<file path="src/rtl/seg7_pkg.sv">
// Shared constants for the seven-segment scan driver: blank/idle patterns
// and the active-low hex glyph table in {g,f,e,d,c,b,a} order.
package seg7_pkg;

  localparam logic [6:0] SEG_BLANK        = 7'b1111111;
  localparam logic [6:0] SEG_IDLE_DEFAULT = 7'b1011111;

  localparam logic [6:0] HEXSEG [16] = '{
    7'b1000000, 7'b1111001, 7'b0100100, 7'b0110000,
    7'b0011001, 7'b0010010, 7'b0000010, 7'b1111000,
    7'b0000000, 7'b0010000, 7'b0001000, 7'b0000011,
    7'b1000110, 7'b0100001, 7'b0000110, 7'b0001110
  };

  function automatic logic [6:0] hex_to_seg(input logic [3:0] nibble);
    return HEXSEG[nibble];
  endfunction

endpackage

</file>
<file path="src/rtl/seg7_hex_decode.sv">
// Combinational hex nibble to active-low segment pattern.
module seg7_hex_decode
  import seg7_pkg::*;
(
  input  logic [3:0] nibble_i,
  output logic [6:0] seg_o
);

  always_comb begin
    seg_o = hex_to_seg(nibble_i);
  end

endmodule

</file>
<file path="src/rtl/seg7_scan.sv">
// Self-timed N-digit common-anode display multiplexer with per-frame input
// snapshot, blanking, decimal points and a frame-complete pulse.
module seg7_scan
  import seg7_pkg::*;
#(
  parameter int         N_DIGITS = 4,
  parameter int         DIV      = 50000,
  parameter logic [6:0] SEG_IDLE = SEG_IDLE_DEFAULT
) (
  input  logic                    clk,
  input  logic                    rst,
  input  logic                    en,
  input  logic [4*N_DIGITS-1:0]   digits_i,
  input  logic [N_DIGITS-1:0]     blank_i,
  input  logic [N_DIGITS-1:0]     dp_i,
  output logic [N_DIGITS-1:0]     an,
  output logic [6:0]              seg,
  output logic                    dp,
  output logic                    frame_done
);

  localparam int CNT_W = (DIV > 1) ? $clog2(DIV) : 1;
  localparam int CUR_W = (N_DIGITS > 1) ? $clog2(N_DIGITS) : 1;
  localparam logic [CNT_W-1:0]    CNT_MAX = CNT_W'(DIV - 1);
  localparam logic [CUR_W-1:0]    CUR_MAX = CUR_W'(N_DIGITS - 1);
  localparam logic [N_DIGITS-1:0] AN_ONE  = N_DIGITS'(1);

  logic [CNT_W-1:0]      r_cnt;
  logic [CUR_W-1:0]      r_cur;
  logic                  r_lit;
  logic [4*N_DIGITS-1:0] r_snap_digits;
  logic [N_DIGITS-1:0]   r_snap_blank;
  logic [N_DIGITS-1:0]   r_snap_dp;
  logic [N_DIGITS-1:0]   r_an;
  logic [6:0]            r_seg;
  logic                  r_dp;
  logic                  r_wrap_q;
  logic                  r_frame_done;

  logic             w_tick;
  logic             w_wrap;
  logic             w_load;
  logic [CUR_W-1:0] w_next_cur;
  logic [3:0]       w_nibble;
  logic             w_blank;
  logic             w_dp;
  logic [6:0]       w_hex_seg;

  assign w_tick = en && (r_cnt == CNT_MAX);
  assign w_wrap = r_lit && (r_cur == CUR_MAX);
  // Next slot is digit 0 on first lighting or on wrap; that is when we snapshot.
  assign w_load = w_tick && (!r_lit || w_wrap);

  always_comb begin
    w_next_cur = r_cur;
    if (!r_lit || (r_cur == CUR_MAX)) begin
      w_next_cur = '0;
    end else begin
      w_next_cur = r_cur + 1'b1;
    end
  end

  // Digit 0 of a fresh frame comes straight from the live inputs being captured.
  always_comb begin
    w_nibble = r_snap_digits[{w_next_cur, 2'b00} +: 4];
    w_blank  = r_snap_blank[w_next_cur];
    w_dp     = r_snap_dp[w_next_cur];
    if (w_load) begin
      w_nibble = digits_i[3:0];
      w_blank  = blank_i[0];
      w_dp     = dp_i[0];
    end
  end

  seg7_hex_decode u_hex_decode (
    .nibble_i (w_nibble),
    .seg_o    (w_hex_seg)
  );

  always_ff @(posedge clk) begin
    if (rst) begin
      r_cnt         <= '0;
      r_cur         <= '0;
      r_lit         <= 1'b0;
      r_snap_digits <= '0;
      r_snap_blank  <= '0;
      r_snap_dp     <= '0;
      r_an          <= '1;
      r_seg         <= SEG_IDLE;
      r_dp          <= 1'b1;
      r_wrap_q      <= 1'b0;
      r_frame_done  <= 1'b0;
    end else if (!en) begin
      r_lit        <= 1'b0;
      r_an         <= '1;
      r_seg        <= SEG_IDLE;
      r_dp         <= 1'b1;
      r_wrap_q     <= 1'b0;
      r_frame_done <= r_wrap_q;
    end else begin
      r_cnt        <= (r_cnt == CNT_MAX) ? '0 : r_cnt + 1'b1;
      r_wrap_q     <= w_tick && w_wrap;
      r_frame_done <= r_wrap_q;
      if (w_tick) begin
        r_lit <= 1'b1;
        r_cur <= w_next_cur;
        if (w_load) begin
          r_snap_digits <= digits_i;
          r_snap_blank  <= blank_i;
          r_snap_dp     <= dp_i;
        end
        r_an  <= ~(AN_ONE << w_next_cur);
        r_seg <= w_blank ? SEG_BLANK : w_hex_seg;
        r_dp  <= w_blank ? 1'b1 : ~w_dp;
      end
    end
  end

  assign an         = r_an;
  assign seg        = r_seg;
  assign dp         = r_dp;
  assign frame_done = r_frame_done;

endmodule
</file>
<file path="config.mk">
export PLATFORM = ihp-sg13g2
export DESIGN_NAME = seg7_scan
export DESIGN_NICKNAME = d
export VERILOG_FILES = /design/src/rtl/seg7_pkg.sv /design/src/rtl/seg7_hex_decode.sv /design/src/rtl/seg7_scan.sv
export SDC_FILE = /design/constraint.sdc
export NUM_CORES = 1
export LEC_CHECK = 0
export BUFFER_PORTS_ARGS = -buffer_cell sg13g2_buf_2
export CAP_MARGIN = 20
export CORE_UTILIZATION = 47
export DETAILED_ROUTE_END_ITERATION = 12
export HOLD_SLACK_MARGIN = 0.02
export PLACE_DENSITY = 0.82
export RECOVER_POWER = 25
export SLEW_MARGIN = 20
export SYNTH_ARGS = -nofsm -noshare
export SYNTH_HDL_FRONTEND = slang
export SYNTH_SLANG_ARGS = --single-unit
</file>
<file path="constraint.sdc">
create_clock -name clk -period 2 [get_ports clk]
set_clock_uncertainty 0.2 [all_clocks]
set_input_delay 0.3 -clock clk [delete_from_list [all_inputs] [get_ports clk]]
set_output_delay 0.3 -clock clk [all_outputs]
set_load 0.01 [all_outputs]
</file>
# --- Yosys cells after proc, flatten, opt, wreduce, memory -nomap -nowiden ---
# Memories as Yosys holds them, arrays and structs flattened.
# Index checks and enable logic that the tools add are counted.
word_totals:
  latch_bits: 0
  rom_bits: 112
  mem_count: 1
  mem_bits_rw: 0
  ff_bits: 57
  wordCells: 47
memory_table:
  columns: ["name", "depth", "width", "rd", "rd_clocked_by_memory_dff", "wr", "line", "rtl"]
  rows:
  - ["(name not given)", 16, 7, 1, 0, 0, "seg7_pkg.sv:16", "return HEXSEG[nibble];"]
classes:
  addsub: 2
  n_shift: 2
  eq_ne: 2
  n_lt_le_gt_ge: 2
  n_div: 0
  n_mux: 13
  n_bitwise: 4
  n_reduce_logical: 10
  n_mul: 0
ops:
  columns: ["op", "count"]
  rows:
  - ["7-bit 2-to-1 mux", 3]
  - ["16-bit by 1-bit adder with 16-bit output, second input constant", 1]
  - ["16-bit equality test, second input constant", 1]
  - ["16-bit 2-to-1 mux", 1]
  - ["16-bit by 5-bit indexed part select with 4-bit output", 1]
  - ["5-bit >= comparator, second input constant", 1]
  - ["1-bit 2-to-1 mux", 5]
  - ["4-bit inverter with 5-bit output", 1]
  - ["1-bit binary-select mux with 2-bit select", 2]
  - ["1-bit logical AND", 4]
  - ["4-bit 2-to-1 mux", 1]
  - ["4-bit inverter", 1]
  - ["1-bit by 2-bit left shift with 4-bit output, first input constant", 1]
  - ["2-bit by 3-bit less-than comparator with 1-bit output, second input constant", 1]
  - ["3-bit AND reduction", 1]
  - ["2-bit by 1-bit adder with 2-bit output, second input constant", 1]
  - ["2-bit equality test, second input constant", 1]
  - ["1-bit logical OR", 2]
  - ["2-bit 2-to-1 mux", 1]
  - ["1-bit inverter", 2]
  - ["2-bit AND reduction", 1]
  - ["2-bit OR reduction", 1]
  - ["1-bit zero test", 1]

# --- Depth between registers and ports, before layout ---
# Gate-level depths: netlist of run 1.
logic_depth:
  ltp_word: 10
  ltp_mapped: 10
  depth_no_buf: 7

# --- Modules after synthesis ---
# Synthesis of run 1 repeated with hierarchy kept, for this count alone.
unflattened:
  cells_unflattened: 350
  hier_area_um2: 5508.2
modules_own_cells:
  columns: ["module", "instances", "area_each_um2", "cells_each"]
  rows:
  - ["seg7_scan", 1, 5139.9, 312]
  - ["seg7_hex_decode", 1, 368.2, 38]

# --- Least setup slack after synthesis of run 1 ---
# No wires, ideal clock.
synth_timing:
  kind: "in2reg"
  startpoint: "in en"
  endpoint: "reg r_seg[3], in the netlist seg[3]"
  slack_ps: 21
  required_ps: 1677
  setup_ps: 123
  path_stages: 8
  n_path_buf: 1
  arrival_ps: 1656
  cell_sequence: "nand4_1 or2_1 nor4_2 buf_8 mux2_2 nor4_1 nor4_2 a21oi_1"
synth_between:
  elab_chain_len: 8
  elab_cells_between_ends: 11
  cone_classes: "mux: 5; bitwise: 2; reduce/logical: 3; memory: 1"
synth_lines:
  columns: ["item", "line", "rtl"]
  rows:
  - ["from (decl)", "seg7_scan.sv:12", "input logic en,"]
  - ["1-bit logical AND", "seg7_scan.sv:49", "assign w_tick = en && (r_cnt == CNT_MAX);"]
  - ["1-bit logical AND", "seg7_scan.sv:52", "assign w_load = w_tick && (!r_lit || w_wrap);"]
  - ["4-bit 2-to-1 mux", "seg7_scan.sv:68", "if (w_load) begin"]
  - ["4-bit inverter with 5-bit output (not written as such)", "seg7_pkg.sv:16", null]
  - ["memory read 16 x 7 bit", null, null]
  - ["7-bit 2-to-1 mux (not written as such) (2 in a row)", "seg7_pkg.sv:16", null]
  - ["7-bit 2-to-1 mux", "seg7_scan.sv:113", "r_seg <= w_blank ? SEG_BLANK : w_hex_seg;"]
  - ["to (signal assigned)", "seg7_scan.sv:113", null]
  - ["to (decl)", "seg7_scan.sv:35", "logic [6:0] r_seg;"]
# Several ways; a longest one is shown, not always the timed one. The select of a mux whose other input is x is not followed.
# A chain may end at the register's enable or synchronous reset.

# --- Worst setup path after layout of run 1 ---
layout_timing:
  startpoint: "reg r_cnt[11]"
  endpoint: "reg r_seg[0], in the netlist seg[0]"
layout_between:
  elab_chain_len: 9
  elab_cells_between_ends: 10
  cone_classes: "eq/ne: 1; mux: 5; bitwise: 1; reduce/logical: 2; memory: 1"
layout_lines:
  columns: ["item", "line", "rtl"]
  rows:
  - ["from (decl)", "seg7_scan.sv:28", "logic [CNT_W-1:0] r_cnt;"]
  - ["from (signal assigned)", "seg7_scan.sv:101", "r_cnt <= (r_cnt == CNT_MAX) ? '0 : r_cnt + 1'b1;"]
  - ["16-bit equality test *", "seg7_scan.sv:49", null]
  - ["1-bit logical AND *", "seg7_scan.sv:49", null]
  - ["1-bit logical AND", "seg7_scan.sv:52", null]
  - ["4-bit 2-to-1 mux", "seg7_scan.sv:68", null]
  - ["4-bit inverter with 5-bit output (not written as such)", "seg7_pkg.sv:16", null]
  - ["memory read 16 x 7 bit", null, null]
  - ["7-bit 2-to-1 mux (not written as such) (2 in a row)", "seg7_pkg.sv:16", null]
  - ["7-bit 2-to-1 mux", "seg7_scan.sv:113", null]
# Every way passes the cells marked *; elsewhere a longest branch is shown, timed or not. The select of a mux whose other input is x is not followed.

==> results.md, run 1 <==
* Share of cells above drive strength 1 at 0.111
* Design Power at 1.95 mW
* Inserted Clock Buffers at 9
* Crit path kind: reg -> reg
* XOR/XNOR Fraction of Synth Area at 0.0389
* Synthesized instance count at 361
* Crit share post-route at 0.953
* Post-synthesis simple-gate area fraction at 0.257
* Worst min path class: in -> reg
* Num ports at 40
* Routed WL at 9870 microns
* Crit-path max cell delay at 230 ps
* Critical Path Source: r_cnt[11]
* Max-slew violation count at 0
* GRT overflow at 0
* CTS tree: done
* Worst Setup Slack, final at just over 90 ps
* Pwr dens at 285 nW/um^2
* Initial DRC count at 146
* Mux cell area share after synthesis at 0.0467
* Util after Layout at 0.597
* # DRC at 0
* Worst path cell trace: nor4_2 > nand4_1 > buf_2 > nor4_2 > buf_8 > mux2_1 > buf_1 > nand4_1 > a21o_1 > o21ai_1
* Endpoints failing setup at 0
* Dpl hpwl at 7740 microns
* Reg2reg path depth at 10
* R2r endpoint: seg[0]
* Area contributors post-synth: dfrbpq_1, nand2_1, a21oi_1
* Metal4 routed WL at 408 microns
* Worst Hold Depth at 3
* Post-DRT Antenna Nets at 0
* R2R Setup Slk at between 90 and 100 ps
* Outcome: complete, no violations
* Reg2reg start: r_cnt[11]
* CP max FO at 8
* Achievable Freq at 525 MHz
* Tap Cells at 0
* Worst-Skew Late Latency at 240 ps
* Number of global-route vias before repair at roughly 2800
* Die X at between 100 and 150 microns
* Routed Metal2 length at 5340 microns
* Worst Path Buf+Inv at 3
* Layout overhead on the synthesized area at 22.5%
* Vias at 2757
* First-pass DRT Iterations at 4
* Hold worst-path end: r_snap_digits[5]
* Wire per inst at 19.9 microns
* Nets at 525
* Slew Limit Headroom at 0.905
* Family with the most delay on the worst path: simple AND/OR/NAND/NOR gates
* Max-fanout violation count at 0
* Max-cap violation count at 0
* Post-synthesis sequential area ratio at 0.491
* Slowest-stage cell, CP: dfrbpq_1
* Unique masters post-synth at 28
* Pin slew with the least headroom to its limit at 238 ps
* Yosys warnings at 1
* Min Tclk post-route at 1910 ps
* Beginning of the worst hold path: digits_i[5]
* Unrepaired setup endpoints after global routing: yes
* Core Region at between 10000 and 15000 sq um
* Mapped Area at 5590 sq um
* Peak supply drop at 0.00456 V
* Diode count at 0
* Antenna violations before repair at 0
* Synth Flop Type: dfrbpq_1
* WP data arrival at 1820 ps
* DP Worst Slack at -11.8 ps
* CP Data Required Time at roughly 1900 ps
* Site Rows at 28
* Routed wl Metal3 at 4110 microns
* Starting Density at 0.487
* H-tree Lvls at 3
* Yosys top cell by area: dfrbpq_1
* Clk buf depth at 2
* CTS Root Cell: buf_4
* All-Layer GR Usage at 0.0664
* Worst Setup End Kind: register
* Placer Congestion at 0.484
* Avg Vias per Cell at 5.56
* Die Y at 144 microns
* Synthesized-area fraction occupied by ao, oa, aoi and oai cells at 0.122
* # port buffers at 39
* Final hold violations at 0
* First-pass GRT wire length at about 16000 microns
* Crit path launch type: register
* Synthesis-stage register bit count at 56
* Die area at 20800 sq um
* Main combinational cell family by area after synthesis: simple AND/OR/NAND/NOR gates
* Yosys top cell area share at 0.491
* Leak pwr at 316 nW
* Clk slew on worst S/H paths at around 50 ps
* Clock sinks at 56
* Syn Area/Cell at 15.5 sq um
* Hold_ws at 33.8 ps
* Largest net degree at the start of global routing at 9
[kinds of logic (layout without fill, tap and decap cells)]
| family | count (synthesis) | in the layout |
|---|---|---|
| XOR/XNOR | 15 | 15 |
| multiplexers | 14 | 14 |
| other | 1 | 56 |
| flip-flops | 56 | 56 |
| AO/OA/AOI/OAI | 71 | 71 |
| AND/OR/NAND/NOR | 169 | 169 |
| buffers and inverters | 35 | 115 |
[state kept, by name, summed over array words and instances (netlist names)]
signal / cells
seg: 7
r_lit: 1
r_cnt: 16
an: 4
r_cur: 2
dp: 1
r_snap_digits: 16
r_snap_dp: 3
r_snap_blank: 4
r_wrap_q: 1
frame_done: 1
[report_power, final]
part | total, mW | internal, mW | switching [mW]
clock network | 0.398 | 0.166 | 0.232
registers | 1.48 | 1.48 | 0.00252
logic | 0.0674 | 0.0323 | 0.0350
[through the flow]
step	TNS [ps]	instance area, sq um	cells
after floorplan	0	5990	416
after global placement	0	6480	473
after detailed placement	-11.8	6480	473
after CTS	0	6620	483
after global routing	-276	6850	496
final	0	6850	496
[cell type report]
cell class                      instances  area [sq um]
Clock buffer                            9           131
Fill cell                             638          4630
Inverter                               16          87.1
Multi-Input combinational cell        269          2640
Sequential cell                        56          2740
Tie cell                               56           406
Timing Repair Buffer                   90           840
[Yosys cell counts, drive strengths merged (2+ instances only)]
cell	count
nand2	60
dfrbpq	56
a21oi	39
nor2	35
o21ai	21
nor3	20
buf	19
inv	16
mux2	14
nand2b	10
nand3	10
xnor2	10
nor4	9
a21o	6
nand4	6
or2	6
and2	5
xor2	5
nor2b	4
a22oi	3
nand3b	3
a221oi	2
[how the worst max path moves through the flow]
stage / slack [ps] / end / cells past startpoint
floorplan: 20 / seg[3] / 8
global placement: 60 / seg[3] / 10
detailed placement: -10 / seg[3] / 10
CTS: 30 / seg[3] / 9
global route: -70 / seg[0] / 10
finish: 90 / seg[0] / 10
[layer usage]
layer   share of wire  GRT usage
Metal5              0          0
Metal4          0.041          0
Metal3           0.42     0.0997
Metal2           0.54      0.175
[timing repair]
item                       in CTS  in global routing
setup endpoints to repair       0                  7
hold endpoints to repair        1                 11
hold buffers                    1                 11
gates resized for setup         0                  7
setup buffers                   0                  2
[worst reg2reg max path: stages, from the launching register on]
cell      delay [ps]
dfrbpq_1         230
nor4_2           160
nand4_1          130
buf_2            110
nor4_2           160
buf_8            130
mux2_1           210
buf_1            150
nand4_1          130
a21o_1           150
o21ai_1           40
[layout by cell type (no fill, tap or decap), types with 12 or more instances in the layout]
cell type      instances
o21ai_1               21
nor3_1                18
tiehi                 56
a21oi_1               39
dfrbpq_1              56
nor2_1                33
nand2_1               60
buf_2                 30
dlygate4sd3_1         12
inv_1                 16
buf_1                 46
Note: power is estimated with default switching activity, not from simulation.
==> inputs of run 2 (changes only) <==
--- a/config.mk
+++ b/config.mk
@@ -7,10 +7,12 @@
 export LEC_CHECK = 0
 export BUFFER_PORTS_ARGS = -buffer_cell sg13g2_buf_2
 export CAP_MARGIN = 20
-export CORE_UTILIZATION = 47
+export CELL_PAD_IN_SITES_DETAIL_PLACEMENT = 1
+export CELL_PAD_IN_SITES_GLOBAL_PLACEMENT = 1
+export CORE_UTILIZATION = 42
 export DETAILED_ROUTE_END_ITERATION = 12
 export HOLD_SLACK_MARGIN = 0.02
-export PLACE_DENSITY = 0.82
+export PLACE_DENSITY = 0.89
 export RECOVER_POWER = 25
 export SLEW_MARGIN = 20
 export SYNTH_ARGS = -nofsm -noshare
==> results.md, run 2 (synthesis results as in run 1) <==
* Vias at 2771 (was 2757)
* First-pass GRT wire length at 18100 microns (was 16100 microns)
* Site Rows at 30 (was 28)
* Placed insts at 474 (was 473)
* Peak supply drop at 0.00576 V (was 0.00456 V)
* Post-DRT Antenna Nets at 0 (unchanged)
* Slew Limit Headroom at 0.883 (was 0.905)
* GRT overflow at 0 (unchanged)
* Share of cells above drive strength 1 at 0.112 (was 0.111)
* Nets at 520 (was 525)
* Num ports at 40 (unchanged)
* # DRC at 0 (unchanged)
* Worst-Skew Late Latency at 240 ps (about the same)
* Final hold violations at 0 (unchanged)
* Die area at 22600 sq um (was 20800 sq um)
* Most frequent cells in the layout: nand2_1, tiehi, dfrbpq_1 (was nand2_1, dfrbpq_1, tiehi)
* CP max FO at 8 (unchanged)
* Core Region at 13000 sq um (was 11500 sq um)
* Largest net degree at the start of global routing at 9 (unchanged)
* Pin slew with the least headroom to its limit at 293 ps (was 238 ps)
* Min Tclk post-route at 1890 ps (was 1910 ps)
* R2R Setup Slk at 110 ps (was 90 ps)
* Endpoints failing setup at 0 (unchanged)
* Clk slew on worst S/H paths at 50 ps (about the same)
* Multi-input gate area at 2640 sq um (about the same)
* Placer Congestion at 0.491 (was 0.484)
* Routed wl Metal3 at 4630 microns (was 4110 microns)
* Design Power at 1.95 mW (about the same)
* Antenna violations before repair at 0 (unchanged)
* CTS tree: done (unchanged)
* Diode count at 0 (unchanged)
* Reg area at 2750 sq um (was 2740 sq um)
* Top cell by count, worst path: nor4_2
* Starting Density at 0.430 (was 0.487)
* CTS Root Cell: buf_4 (unchanged)
* CP Data Required Time at 1920 ps (about the same)
* Initial DRC count at 148 (was 146)
* Slowest-stage cell, CP: mux2_2 (was dfrbpq_1)
* Outcome: complete, no violations (unchanged)
* Worst path cell trace: nor4_2 > nand4_1 > nor4_2 > buf_4 > mux2_2 > nor4_1 > nor4_2 > a21oi_1 (was nor4_2 > nand4_1 > buf_2 > nor4_2 > buf_8 > mux2_1 > buf_1 > nand4_1 > a21o_1 > o21ai_1)
* Max-fanout violation count at 0 (unchanged)
* Clk buf depth at 2 (unchanged)
* WP data arrival at 1800 ps (was 1820 ps)
* Wire per inst at 23.0 microns (was 19.9 microns)
* Crit path launch type: register (unchanged)
* Tap Cells at 0 (unchanged)
* Layout overhead on the synthesized area at 20.7% (was 22.5%)
* Avg Vias per Cell at 5.64 (was 5.56)
* Dpl hpwl at 8980 microns (was 7740 microns)
* Die X at 150 microns (was 144 microns)
* Metal4 routed WL at 289 microns (was 408 microns)
* H-tree Lvls at 3 (unchanged)
* Achievable Freq at 530 MHz (was 525 MHz)
* Inserted Clock Buffers at 9 (unchanged)
* Crit share post-route at 0.943 (was 0.953)
* Max-slew violation count at 0 (unchanged)
* Pwr dens at 289 nW/um^2 (was 285 nW/um^2)
* Max-cap violation count at 0 (unchanged)
* # port buffers at 39 (unchanged)
* Clock sinks at 56 (unchanged)
* FILL cells at 951 (was 638)
* Worst Setup End Kind: register (unchanged)
* Crit path kind: reg -> reg (unchanged)
* Die Y at 150 microns (was 144 microns)
* All-Layer GR Usage at 0.0706 (was 0.0664)
* Number of global-route vias before repair at 2925 (was 2754)
* First-pass DRT Iterations at 4 (unchanged)
* Crit-path max cell delay at 250 ps (was 230 ps)
* Routed Metal2 length at 6340 microns (was 5340 microns)
* Routed WL at 11300 microns (was 9870 microns)
* Worst min path class: in -> reg (unchanged)
* Most common cell after layout, fill and taps aside: nand2_1 (unchanged)
* Leak pwr at 363 nW (was 316 nW)
* Post-Layout Cell Count at 491 (was 496)
==> run 2: stage by stage <==
step                area [sq um]   util  hold WS (ps)  setup WS (ps)  TNS, ps
floorplan                   5990      -          46.4           20.9        0
global placement            6470  0.498          52.7           38.5        0
detailed placement          6470  0.498          51.9           3.15        0
CTS                         6620  0.509          20.8           79.0        0
global route                6750  0.519          22.7          -2.40    -2.40
finish                      6750  0.519          40.5            114        0
==> run 2: report_power, final <==
part	internal, mW	switching [mW]
Clock	0.166	0.234
Sequential	1.48	0.00251
Combinational	0.0269	0.0363
==> run 2: per-layer routing <==
layer	track usage	up-vias	share of wire
Metal3	0.104	52	0.41
Metal1	-	1469	-
Metal5	0	-	0.00098
Metal4	0	2	0.026
Metal2	0.188	1248	0.56
==> run 2: timing repair <==
action	CTS	global route
endpoints found under the hold margin	1	6
resized for setup	0	11
setup buffers	0	1
endpoints found under the setup margin	0	8
hold buffers	1	6
==> run 2: final timing paths <==
| kind | from | end | cells after the start |
|---|---|---|---|
| max | r_cnt[10] | seg[3] | 8 |
| min | dp_i[3] | r_snap_dp[3] | 3 |
| max reg2reg | r_cnt[10] | seg[3] | 8 |
| min reg2reg | r_wrap_q | frame_done | 1 |
==> run 2: layout make-up <==
class | count | area share
sequential | 56 | 0.407
timing repair buffer | 85 | 0.109
clock buffer | 9 | 0.0194
tie | 56 | 0.0602
multi-input combinational | 269 | 0.391
inverter | 16 | 0.0129
==> run 2: worst max-delay path, delay by kind of cell (launching register included) <==
family                 cells  cell delay, ps
and+or+nand+nor            5             860
muxes                      1             250
DFF                        1             200
buffers and inverters      1             180
AOI/OAI and AO/OA          1              70
==> inputs of run 3 (changes only) <==
--- a/config.mk
+++ b/config.mk
@@ -9,10 +9,10 @@
 export CAP_MARGIN = 20
 export CELL_PAD_IN_SITES_DETAIL_PLACEMENT = 1
 export CELL_PAD_IN_SITES_GLOBAL_PLACEMENT = 1
-export CORE_UTILIZATION = 42
+export CORE_UTILIZATION = 47
 export DETAILED_ROUTE_END_ITERATION = 12
 export HOLD_SLACK_MARGIN = 0.02
-export PLACE_DENSITY = 0.89
+export PLACE_DENSITY = 0.94
 export RECOVER_POWER = 25
 export SLEW_MARGIN = 20
 export SYNTH_ARGS = -nofsm -noshare
==> constraint.sdc (replaced) <==
create_clock -name clk -period 2.2 [get_ports clk]
set_clock_uncertainty 0.2 [all_clocks]
set_input_delay 0.33 -clock clk [delete_from_list [all_inputs] [get_ports clk]]
set_output_delay 0.33 -clock clk [all_outputs]
set_load 0.01 [all_outputs]
==> results.md, run 3 (synthesis results as in run 1) <==
* Avg Vias per Cell at 5.77 (was 5.64)
* CP max FO at 8 (unchanged)
* Placer Congestion at 0.493 (was 0.491)
* Unrepaired setup endpoints after global routing: no
* Initial DRC count at 204 (was 148)
* Most common cell after layout, fill and taps aside: nand2_1 (unchanged)
* WP data arrival at 1940 ps (was 1800 ps)
* FILL cells at 835 (was 951)
* CTS Root Cell: buf_4 (unchanged)
* CTS Hold Bufs at 0 (was 1)
* Min Tclk post-route at 2030 ps (was 1890 ps)
* Slew Limit Headroom at 0.860 (was 0.883)
* Seq pwr share at 0.765 (was 0.762)
* Max-cap violation count at 0 (unchanged)
* Inserted Clock Buffers at 9 (unchanged)
* Family with the most delay on the worst path: simple AND/OR/NAND/NOR gates (unchanged)
* Diode count at 0 (unchanged)
* CTS resizes at 0 (unchanged)
* Crit-path max cell delay at 250 ps (about the same)
* Top cell by count, worst path: nor4_2 (unchanged)
* Endpoints failing setup at 0 (unchanged)
* All-Layer GR Usage at 0.0752 (was 0.0706)
* Die area at 20800 sq um (was 22600 sq um)
* Post-CTS setup buffer count at 0 (unchanged)
* Util after Layout at 0.565 (was 0.519)
* Worst path cell trace: nor4_2 > nand4_1 > buf_2 > nor4_2 > buf_4 > mux2_1 > nor4_1 > nor4_2 > a21oi_1 (was nor4_2 > nand4_1 > nor4_2 > buf_4 > mux2_2 > nor4_1 > nor4_2 > a21oi_1)
* Wire per inst at 23.9 microns (was 23.0 microns)
* First-pass DRT Iterations at 4 (unchanged)
* R2R Setup Slk at 170 ps (was 110 ps)
* Hold_ws at 66.6 ps (was 40.5 ps)
* Share of cells above drive strength 1 at 0.0934 (was 0.112)
* CTS tree: done (unchanged)
* First-pass GRT wire length at 17900 microns (was 18100 microns)
* Outcome: complete, no violations (unchanged)
* Final hold violations at 0 (unchanged)
* Sw Pwr at 0.249 mW (was 0.273 mW)
* Int Pwr at 1.51 mW (was 1.67 mW)
* Leak pwr at 283 nW (was 363 nW)
* Placed insts at 460 (was 474)
* Comb power frac at 0.028 (was 0.032)
* Worst-Skew Late Latency at 240 ps (about the same)
* GRT overflow at 0 (unchanged)
* CP Data Required Time at 2120 ps (was 1920 ps)
* Nets at 500 (was 520)
* Worst Setup Slack, final at 174 ps (was 114 ps)
* Post-DRT Antenna Nets at 0 (unchanged)
* Pin slew with the least headroom to its limit at 352 ps (was 293 ps)
* # DRC at 0 (unchanged)
* Core Region at 11500 sq um (was 13000 sq um)
* Num ports at 40 (unchanged)
* Layout overhead on the synthesized area at 16.1% (was 20.7%)
* Fin Setup TNS at 0 ps (unchanged)
* Clock Power Share at 0.208 (was 0.206)
* Antenna violations before repair at 0 (unchanged)
* Worst min path class: in -> reg (unchanged)
* Starting Density at 0.487 (was 0.430)
* Routed WL at 11200 microns (was 11300 microns)
* Die X at 144 microns (was 150 microns)
* Slowest-stage cell, CP: mux2_1 (was mux2_2)
* Max-slew violation count at 0 (unchanged)
* Die Y at 144 microns (was 150 microns)
* Most frequent cells in the layout: nand2_1, dfrbpq_1, tiehi (was nand2_1, tiehi, dfrbpq_1)
* Clk slew on worst S/H paths at 50 ps (about the same)
* Pwr dens at 272 nW/um^2 (was 289 nW/um^2)
* Dpl hpwl at 8810 microns (was 8980 microns)
* Switch share at 0.141 (was 0.140)
* Number of global-route vias before repair at 2827 (was 2925)
* H-tree Lvls at 3 (unchanged)
* # port buffers at 39 (unchanged)
* Vias at 2717 (was 2771)
* Clock sinks at 56 (unchanged)
* Site Rows at 28 (was 30)
* Tap Cells at 0 (unchanged)
* Achievable Freq at 494 MHz (was 530 MHz)
* Post-Layout Cell Count at 471 (was 491)
* Crit share post-route at 0.921 (was 0.943)
* Max-fanout violation count at 0 (unchanged)
* Multi-input gate area at 2600 sq um (was 2640 sq um)
* Crit path kind: reg -> reg (unchanged)
* Peak supply drop at 0.00259 V (was 0.00576 V)
* Clk buf depth at 2 (unchanged)
* DP Worst Slack at 62.7 ps (was 3.15 ps)
* Worst Setup End Kind: register (unchanged)
* Reg area at 2740 sq um (was 2750 sq um)
* Crit path launch type: register (unchanged)
* Worst Path Buf+Inv at 2 (was 1)
* Largest net degree at the start of global routing at 9 (unchanged)
[run 3: cell count changes in the layout (fill, tap and decap cells not counted), sizes merged]
cell / delta
buf: -13
dlygate4sd3: -7
[run 3: path summary, 6_finish.rpt]
path / end / cells after the start / startpoint
max: seg[3] / 9 / r_cnt[10]
min: r_snap_digits[12] / 3 / digits_i[12]
max reg2reg: seg[3] / 9 / r_cnt[10]
min reg2reg: frame_done / 1 / r_wrap_q
[run 3: cell type report]
cell class                 count  share of cell area
sequential                    56               0.423
tie                           56              0.0626
clock buffer                   9              0.0201
timing repair buffer          65              0.0813
inverter                      16              0.0134
multi-input combinational    269               0.400
[run 3: worst register-to-register path, stage by stage (launching register included)]
cell and delay, ps:
dfrbpq_1 240, nor4_2 160, nand4_1 130, buf_2 120
nor4_2 200, buf_4 190, mux2_1 250, nor4_1 230
nor4_2 90, a21oi_1 90
[run 3: power groups by stage]
stage	combinational, mW	sequential, mW	clock [mW]
after global routing	0.0560	1.35	0.415
after floorplan	0.0228	1.37	0
after CTS	0.0469	1.35	0.380
final	0.0490	1.35	0.366
after global placement	0.0454	1.37	0
after detailed placement	0.0466	1.37	0
[run 3: per-layer routing]
metal / GRT usage / wire, microns / vias to the layer above
Metal1: - / - / 1432
Metal2: 0.207 / 6340 / 1246
Metal3: 0.107 / 4700 / 39
Metal4: 0 / 204 / 0
Metal5: 0 / 0 / -
[run 3: per-stage QoR]
step / power, mW / cell area, sq um
6_report: 1.76 / 6490
5_1_grt: 1.82 / 6490
4_1_cts: 1.77 / 6500
3_5_place_dp: 1.41 / 6370
3_3_place_gp: 1.41 / 6370
2_1_floorplan: 1.39 / 5990
